===== src/rtl/cpu_pkg.sv =====
// Shared definitions for the CPU control FSM: opcode values, FSM state encoding,
// write-back and PC source encodings, the decoded instruction class and the
// bundle of registered control outputs.
package cpu_pkg;

   // Opcode values (low 5 bits of the instruction word)
   localparam logic [4:0] OpMv    = 5'b00000;
   localparam logic [4:0] OpAdd   = 5'b00001;
   localparam logic [4:0] OpSub   = 5'b00010;
   localparam logic [4:0] OpCmp   = 5'b00011;
   localparam logic [4:0] OpLd    = 5'b00100;
   localparam logic [4:0] OpSt    = 5'b00101;
   localparam logic [4:0] OpMvi   = 5'b10000;
   localparam logic [4:0] OpAddi  = 5'b10001;
   localparam logic [4:0] OpSubi  = 5'b10010;
   localparam logic [4:0] OpCmpi  = 5'b10011;
   localparam logic [4:0] OpMvhi  = 5'b10110;
   localparam logic [4:0] OpJr    = 5'b01000;
   localparam logic [4:0] OpJzr   = 5'b01001;
   localparam logic [4:0] OpJnr   = 5'b01010;
   localparam logic [4:0] OpCallr = 5'b01100;
   localparam logic [4:0] OpJ     = 5'b11000;
   localparam logic [4:0] OpJz    = 5'b11001;
   localparam logic [4:0] OpJn    = 5'b11010;
   localparam logic [4:0] OpCall  = 5'b11100;

   typedef enum logic [2:0] {
      StFetch  = 3'd0,
      StDecode = 3'd1,
      StExec   = 3'd2,
      StMem    = 3'd3,
      StWb     = 3'd4,
      StTrap   = 3'd5
   } state_e;

   typedef enum logic [2:0] {
      WbMem  = 3'b000,
      WbAlu  = 3'b001,
      WbPc2  = 3'b010,
      WbRy   = 3'b011,
      WbImm8 = 3'b100
   } wb_src_e;

   typedef enum logic [1:0] {
      PcBranch = 2'b00,
      PcReg    = 2'b01,
      PcNext   = 2'b10
   } pc_src_e;

   typedef enum logic [1:0] {
      JmpNone   = 2'd0,
      JmpAlways = 2'd1,
      JmpIfZ    = 2'd2,
      JmpIfN    = 2'd3
   } jump_e;

   typedef struct packed {
      logic    legal;
      logic    alu_sub;     // ALU subtracts
      logic    use_imm;     // ALU B operand is the extended immediate
      logic    ext_imm11;   // immediate is the 11-bit jump field
      logic    sets_flags;  // NZ flags load at the end of EXEC
      logic    has_wb;      // instruction retires in WB
      logic    is_mem;
      logic    is_store;
      jump_e   jump;
      logic    jump_reg;    // target comes from a register
      logic    link;        // writes pc+2 into R7
      wb_src_e wb_src;
   } instr_class_t;

   typedef struct packed {
      logic    mem_req;
      logic    mem_we;
      logic    mem_sel;
      logic    ir_load;
      logic    pc_write;
      pc_src_e pc_src;
      logic    reg_write;
      logic    reg_dst;
      wb_src_e wb_src;
      logic    alu_op;
      logic    alu_src;
      logic    ext_sel;
      logic    trap;
   } ctrl_t;

   localparam ctrl_t CtrlIdle = '{
      mem_req:   1'b0,
      mem_we:    1'b0,
      mem_sel:   1'b0,
      ir_load:   1'b0,
      pc_write:  1'b0,
      pc_src:    PcNext,
      reg_write: 1'b0,
      reg_dst:   1'b0,
      wb_src:    WbMem,
      alu_op:    1'b0,
      alu_src:   1'b0,
      ext_sel:   1'b0,
      trap:      1'b0
   };

   // PC source for a retiring instruction given the current NZ flags.
   function automatic pc_src_e pc_src_sel(instr_class_t cls, logic n, logic z);
      logic    taken;
      pc_src_e sel;
      case (cls.jump)
         JmpAlways: taken = 1'b1;
         JmpIfZ:    taken = z;
         JmpIfN:    taken = n;
         default:   taken = 1'b0;
      endcase
      if (!taken) begin
         sel = PcNext;
      end else if (cls.jump_reg) begin
         sel = PcReg;
      end else begin
         sel = PcBranch;
      end
      return sel;
   endfunction

endpackage


===== src/rtl/instr_class_decode.sv =====
// Combinational opcode classifier.
// Ports:
//   opcode  in   OPC_W  opcode field of the instruction register
//   cls     out  struct decoded instruction class (legal flag, ALU, memory,
//                       jump and write-back attributes)
module instr_class_decode
   import cpu_pkg::*;
#(
   parameter int unsigned OPC_W = 5
) (
   input  logic [OPC_W-1:0] opcode,
   output instr_class_t     cls
);

   always_comb begin
      cls        = '0;
      cls.legal  = 1'b1;
      cls.jump   = JmpNone;
      cls.wb_src = WbMem;
      case (opcode)
         OPC_W'(OpMv): begin
            cls.has_wb = 1'b1;
            cls.wb_src = WbRy;
         end
         OPC_W'(OpAdd): begin
            cls.has_wb     = 1'b1;
            cls.sets_flags = 1'b1;
            cls.wb_src     = WbAlu;
         end
         OPC_W'(OpSub): begin
            cls.has_wb     = 1'b1;
            cls.sets_flags = 1'b1;
            cls.alu_sub    = 1'b1;
            cls.wb_src     = WbAlu;
         end
         OPC_W'(OpCmp): begin
            cls.sets_flags = 1'b1;
            cls.alu_sub    = 1'b1;
         end
         OPC_W'(OpLd): begin
            cls.is_mem = 1'b1;
            cls.has_wb = 1'b1;
            cls.wb_src = WbMem;
         end
         OPC_W'(OpSt): begin
            cls.is_mem   = 1'b1;
            cls.is_store = 1'b1;
         end
         OPC_W'(OpMvi), OPC_W'(OpMvhi): begin
            cls.has_wb = 1'b1;
            cls.wb_src = WbImm8;
         end
         OPC_W'(OpAddi): begin
            cls.has_wb     = 1'b1;
            cls.sets_flags = 1'b1;
            cls.use_imm    = 1'b1;
            cls.wb_src     = WbAlu;
         end
         OPC_W'(OpSubi): begin
            cls.has_wb     = 1'b1;
            cls.sets_flags = 1'b1;
            cls.use_imm    = 1'b1;
            cls.alu_sub    = 1'b1;
            cls.wb_src     = WbAlu;
         end
         OPC_W'(OpCmpi): begin
            cls.sets_flags = 1'b1;
            cls.use_imm    = 1'b1;
            cls.alu_sub    = 1'b1;
         end
         OPC_W'(OpJr): begin
            cls.jump     = JmpAlways;
            cls.jump_reg = 1'b1;
         end
         OPC_W'(OpJzr): begin
            cls.jump     = JmpIfZ;
            cls.jump_reg = 1'b1;
         end
         OPC_W'(OpJnr): begin
            cls.jump     = JmpIfN;
            cls.jump_reg = 1'b1;
         end
         OPC_W'(OpCallr): begin
            cls.jump     = JmpAlways;
            cls.jump_reg = 1'b1;
            cls.link     = 1'b1;
            cls.has_wb   = 1'b1;
            cls.wb_src   = WbPc2;
         end
         OPC_W'(OpJ): begin
            cls.jump      = JmpAlways;
            cls.ext_imm11 = 1'b1;
         end
         OPC_W'(OpJz): begin
            cls.jump      = JmpIfZ;
            cls.ext_imm11 = 1'b1;
         end
         OPC_W'(OpJn): begin
            cls.jump      = JmpIfN;
            cls.ext_imm11 = 1'b1;
         end
         OPC_W'(OpCall): begin
            cls.jump      = JmpAlways;
            cls.ext_imm11 = 1'b1;
            cls.link      = 1'b1;
            cls.has_wb    = 1'b1;
            cls.wb_src    = WbPc2;
         end
         default: cls.legal = 1'b0;
      endcase
   end

endmodule


===== src/rtl/cpu_control_fsm.sv =====
// Multi-cycle CPU control unit: FETCH -> DECODE -> EXEC -> (MEM) -> (WB), with a
// memory wait timeout and a sticky TRAP state. All outputs are registered; the
// next-cycle output word is decoded from the next state, the IR class and the
// next flag values, so outputs always line up with state_o.
// Ports:
//   clk, reset_n          clock, synchronous active-low reset
//   instr                 memory read data, captured into the internal IR
//   mem_ready             memory completes the current request
//   alu_n, alu_z          ALU result flags for the current operation
//   mem_req/we/sel        memory request, write enable, 0=fetch 1=data
//   ir_load               IR capture pulse (high during DECODE)
//   pc_write, pc_src      PC update and source select
//   reg_write, reg_dst    register write enable, 0=Rx 1=R7
//   wb_src                write-back source select
//   alu_op/alu_src/ext_sel ALU and immediate controls
//   flag_n, flag_z        registered NZ flags
//   trap                  sticky fault indication
//   state_o               current state for debug
module cpu_control_fsm
   import cpu_pkg::*;
#(
   parameter int unsigned OPC_W       = 5,
   parameter int unsigned INSTR_W     = 16,
   parameter int unsigned MEM_TIMEOUT = 15
) (
   input  logic               clk,
   input  logic               reset_n,
   input  logic [INSTR_W-1:0] instr,
   input  logic               mem_ready,
   input  logic               alu_n,
   input  logic               alu_z,
   output logic               mem_req,
   output logic               mem_we,
   output logic               mem_sel,
   output logic               ir_load,
   output logic               pc_write,
   output logic [1:0]         pc_src,
   output logic               reg_write,
   output logic               reg_dst,
   output logic [2:0]         wb_src,
   output logic               alu_op,
   output logic               alu_src,
   output logic               ext_sel,
   output logic               flag_n,
   output logic               flag_z,
   output logic               trap,
   output logic [2:0]         state_o
);

   localparam int unsigned CntW = (MEM_TIMEOUT < 2) ? 1 : $clog2(MEM_TIMEOUT + 1);

   state_e             state_q, state_d;
   logic [INSTR_W-1:0] ir_q, ir_d;
   logic               flag_n_q, flag_n_d;
   logic               flag_z_q, flag_z_d;
   logic [CntW-1:0]    cnt_q, cnt_d;
   logic [CntW-1:0]    cnt_inc;
   logic               timeout;
   ctrl_t              ctrl_q, ctrl_d;
   instr_class_t       cls;

   instr_class_decode #(
      .OPC_W(OPC_W)
   ) u_decode (
      .opcode(ir_q[OPC_W-1:0]),
      .cls   (cls)
   );

   // Immediate/register fields are consumed by the datapath, not here.
   logic unused_ir;
   assign unused_ir = ^ir_q[INSTR_W-1:OPC_W];

   assign cnt_inc = (cnt_q == '1) ? cnt_q : cnt_q + CntW'(1);
   assign timeout = (32'(cnt_inc) >= MEM_TIMEOUT);

   // Next state, IR, flags and wait counter
   always_comb begin
      state_d  = state_q;
      ir_d     = ir_q;
      flag_n_d = flag_n_q;
      flag_z_d = flag_z_q;
      cnt_d    = cnt_q;
      case (state_q)
         StFetch: begin
            // The first cycle after reset has no request on the bus yet, so
            // mem_ready is ignored until mem_req is actually driven.
            if (ctrl_q.mem_req) begin
               if (mem_ready) begin
                  ir_d    = instr;
                  state_d = StDecode;
               end else begin
                  cnt_d = cnt_inc;
                  if (timeout) state_d = StTrap;
               end
            end
         end
         StDecode: state_d = cls.legal ? StExec : StTrap;
         StExec: begin
            if (cls.sets_flags) begin
               flag_n_d = alu_n;
               flag_z_d = alu_z;
            end
            if (cls.is_mem) begin
               state_d = StMem;
               cnt_d   = '0;
            end else if (cls.has_wb) begin
               state_d = StWb;
            end else begin
               state_d = StFetch;
               cnt_d   = '0;
            end
         end
         StMem: begin
            if (mem_ready) begin
               state_d = cls.is_store ? StFetch : StWb;
               cnt_d   = '0;
            end else begin
               cnt_d = cnt_inc;
               if (timeout) state_d = StTrap;
            end
         end
         StWb: begin
            state_d = StFetch;
            cnt_d   = '0;
         end
         StTrap:  state_d = StTrap;
         default: state_d = StTrap;
      endcase
   end

   // Output word for the cycle spent in state_d
   always_comb begin
      ctrl_d = CtrlIdle;
      case (state_d)
         StFetch: ctrl_d.mem_req = 1'b1;
         StDecode: ctrl_d.ir_load = 1'b1;
         StExec: begin
            ctrl_d.alu_op  = cls.alu_sub;
            ctrl_d.alu_src = cls.use_imm;
            ctrl_d.ext_sel = cls.ext_imm11;
            // Instructions without write-back retire here, stores included.
            if (!cls.has_wb) begin
               ctrl_d.pc_write = 1'b1;
               ctrl_d.pc_src   = pc_src_sel(cls, flag_n_d, flag_z_d);
            end
         end
         StMem: begin
            ctrl_d.mem_req = 1'b1;
            ctrl_d.mem_sel = 1'b1;
            ctrl_d.mem_we  = cls.is_store;
         end
         StWb: begin
            // ALU controls stay stable so the ALU result is still valid.
            ctrl_d.alu_op    = cls.alu_sub;
            ctrl_d.alu_src   = cls.use_imm;
            ctrl_d.ext_sel   = cls.ext_imm11;
            ctrl_d.reg_write = 1'b1;
            ctrl_d.reg_dst   = cls.link;
            ctrl_d.wb_src    = cls.wb_src;
            ctrl_d.pc_write  = 1'b1;
            ctrl_d.pc_src    = pc_src_sel(cls, flag_n_d, flag_z_d);
         end
         StTrap: ctrl_d.trap = 1'b1;
         default: ctrl_d = CtrlIdle;
      endcase
   end

   always_ff @(posedge clk) begin
      if (!reset_n) begin
         state_q  <= StFetch;
         ir_q     <= '0;
         flag_n_q <= 1'b0;
         flag_z_q <= 1'b0;
         cnt_q    <= '0;
         ctrl_q   <= CtrlIdle;
      end else begin
         state_q  <= state_d;
         ir_q     <= ir_d;
         flag_n_q <= flag_n_d;
         flag_z_q <= flag_z_d;
         cnt_q    <= cnt_d;
         ctrl_q   <= ctrl_d;
      end
   end

   assign mem_req   = ctrl_q.mem_req;
   assign mem_we    = ctrl_q.mem_we;
   assign mem_sel   = ctrl_q.mem_sel;
   assign ir_load   = ctrl_q.ir_load;
   assign pc_write  = ctrl_q.pc_write;
   assign pc_src    = ctrl_q.pc_src;
   assign reg_write = ctrl_q.reg_write;
   assign reg_dst   = ctrl_q.reg_dst;
   assign wb_src    = ctrl_q.wb_src;
   assign alu_op    = ctrl_q.alu_op;
   assign alu_src   = ctrl_q.alu_src;
   assign ext_sel   = ctrl_q.ext_sel;
   assign trap      = ctrl_q.trap;
   assign flag_n    = flag_n_q;
   assign flag_z    = flag_z_q;
   assign state_o   = state_q;

endmodule


===== config.mk =====
export PLATFORM = asap7
export DESIGN_NAME = cpu_control_fsm
export DESIGN_NICKNAME = d
export VERILOG_FILES = /design/src/rtl/cpu_pkg.sv /design/src/rtl/instr_class_decode.sv /design/src/rtl/cpu_control_fsm.sv
export SDC_FILE = /design/constraint.sdc
export NUM_CORES = 1
export LEC_CHECK = 0
export BUFFER_PORTS_ARGS = -buffer_cell BUFx2_ASAP7_75t_R
export CAP_MARGIN = 20
export CORE_MARGIN = 1
export CORE_UTILIZATION = 55
export CORNER = TC
export CTS_CLUSTER_SIZE = 14
export DETAILED_ROUTE_END_ITERATION = 16
export PLACE_DENSITY_LB_ADDON = 0.1
export RECOVER_POWER = 100
export SYNTH_ARGS = -nofsm -noshare
export SYNTH_HDL_FRONTEND = slang
export SYNTH_SLANG_ARGS = --single-unit

===== constraint.sdc =====
# times in ps, capacitances in fF
create_clock -name clk -period 830 [get_ports clk]
set_input_delay 83 -clock clk [delete_from_list [all_inputs] [get_ports clk]]
set_output_delay 83 -clock clk [all_outputs]
set_load 1 [all_outputs]

==> flow_summary.yaml <==
cts:
  cts_tree: "built"
  cts_buffers: 5
  cts_setup_buffers: 0
  clk_latency_ps: 50
  root_buffer: "BUFx2"
  cts_resized: 0
  clock-sinks: 30
  max-clock-path-buffers: 2
  h-tree-depth: 2
  holdBufCountCts: 0
  cts.clk_slew.worst_paths_ps: 30
min_path:
  hold_class: "in -> reg"
global_routing:
  grt_pass1_wl_um: 662
  groute.usage.overall_pct: 6.84
  grt_max_degree: 19
  grt_overflow: 0
  grt_pass1_vias: 1536
sta:
  period_share_pct: 41.6
  rsz0062_at_grt: "no"
  worst_clock_skew_ps: 5.05
  worst_slew_pin_slew_ps: 126
  slew_headroom_pct: 60.6
  hold_viol_final: 0
  setup_tns_ps: 0
  maxSlewViolCount: 0
  final.min_clock_period_ps: 346
  fmax_mhz: 2890
  setup_viol: 0
yosys:
  ys.warnings.count: 1
  synth_area_per_cell_um2: 0.129
  seq_area_frac_synth_pct: 36.3
  synth_ff_type: "DFFHQNx1"
  syn_inst: 187
  ys_seq_elements: 30
  synth_nets: 208
  netlist_area_um2: 24.1
  yosysUniqueCellTypes: 39
  async_reset_ff_share_pct: 0
critical_path:
  crit_arrival_ps: 391
  crit_required_ps: 876
  end_kind: "flip-flop"
  start_kind: "flip-flop"
  rrSetupSlack_ps: 484
  path_class: "reg -> reg"
  worstPathMaxFanout: 17
die:
  die_w_um: 8.62
  row_count: 24
  fp.coreArea_um2: 42.7
  start_util_pct: 56.4
  dieArea_um2: 74.2
  die_y_um: 8.62
  pin_count: 42
place:
  io_buffers: 30
  hpwl_um: 301
  placed_area_um2: 26.3
  place.gp.congestion: 0.479
layout:
  postLayoutCellArea_um2: 26.8
  drive_gt1_share_pct: 42.7
  antenna_cells: 0
  n_fill_cell: 235
  area_delta_synth_final_pct: 11.4
  post-route-util_pct: 62.8
  multi_input_area_um2: 12.3
  final_nets: 233
  regArea_um2: 8.75
routing:
  wl_um: 397
  post_drt_wl_per_cell_um: 1.52
  dr.pass1.iters: 3
  initialDrtViolationCount: 42
  post-route-drc-count: 0
  viasPerCell: 6.39
  ant_nets: 0
  num_vias: 1669
flow_run:
  cap_violations: 0
power_and_ir_drop:
  vdd_drop_max_mv: 0.790
  p_leak_nw: 24.5
  powerDensity_mw_per_mm2: 3810
outcome:
  status: "finished clean"
## synthesized netlist by cell type, types with 2 or more instances
cell      count  area share, %
DFFHQNx1     30             36
INVx1        30            5.5
OA211x2      17            8.2
AO21x1       10            3.6
OA21x2       10            4.2
NAND2x1       9            3.3
NOR2x1        9            3.3
AND2x2        7            2.5
AND3x1        6            2.2
BUFx6f        6            3.6
AND4x1        5            2.1
BUFx2         5            1.5
OAI21x1       5            2.4
OR2x2         4            1.5
AND4x2        3            1.5
OR3x1         3            1.1
AND2x4        2            1.2
AND5x1        2           0.97
AND5x2        2            2.4
AO22x1        2            1.1
NAND2x2       2            1.2
## critical path: stages, from the launching register on
cell and delay, ps:
DFFHQNx1 110, INVx1 32, OR5x1 47, AND5x1 27, AO221x2 40, AO21x1 38
OA211x2 46
## where the power goes
part	switching [mW]	total, mW	leakage, nW	internal (mW)
registers	0.00533	0.0513	6.61	0.0460
clock network	0.0141	0.0286	0.853	0.0145
logic	0.0106	0.0223	17.0	0.0117
## logic make-up after synthesis
family	share of synthesized area, %
AOI/OAI and AO/OA	25.4
and+or+nand+nor	25.4
buffers and inverters	11.6
xor gates and xnor gates	0.666
DFF	36.3
adders and majority gates	0.545
## layer usage
layer / routed length, µm / vias to the layer above / track usage, %
M1: - / 692 / -
M2: 157 / 869 / 14.7
M3: 194 / 86 / 13.5
M4: 29 / 22 / 2.58
M5: 15 / 0 / 2.47
M6: 0 / 0 / 0
M7: 0 / - / 0
## layout by cell type (no fill, tap or decap), types with 2 or more instances in the layout
master	count
BUFx2	36
OAI21x1	5
OR3x1	3
AO21x1	11
INVx1	31
NOR2x1	9
OR2x2	4
AO22x1	2
AND3x1	6
NAND2x1	9
AND5x1	3
AND2x2	8
AND4x1	5
OA211x2	17
OA21x2	10
AND4x2	3
DFFHQNx1	30
NAND2x2	2
## per-stage QoR
| stage | total power [mW] | cells | setup WS, ps | hold slack (ps) |
|---|---|---|---|---|
| after detailed placement | 0.0758 | 253 | 498 | 73.7 |
| after global routing | 0.105 | 261 | 473 | 57.4 |
| final | 0.102 | 261 | 484 | 60.6 |
| after global placement | 0.0755 | 253 | 500 | 73.2 |
| after CTS | 0.103 | 261 | 491 | 59.6 |
| after floorplan | 0.0742 | 187 | 542 | 70.5 |
## path summary, 6_finish.rpt
check,start,depth (start not counted),to
setup / recovery,ir_q[1]$_SDFFE_PN0P_,6,pc_write$_SDFF_PN0_
hold / removal,instr[1],2,ir_q[1]$_SDFFE_PN0P_
setup reg to reg,ir_q[1]$_SDFFE_PN0P_,6,pc_write$_SDFF_PN0_
hold reg to reg,cnt_q[3]$_SDFFE_PN0P_,2,cnt_q[3]$_SDFFE_PN0P_
## area by class of cell
type	count	area share [%]
repair buffers	30	8.15
multi-input cells	113	45.8
clock buffers	8	2.83
inverters	32	5.43
well taps	48	5.22
flip-flops and latches	30	32.6
## sequential cells by signal, indices dropped and copies added, names as in the netlist, 2 cells and up
name / count
wb_src: 3
cnt_q: 4
state_o: 3
pc_src: 2
ir_q: 5
Note: power is estimated with default switching activity, not from simulation.
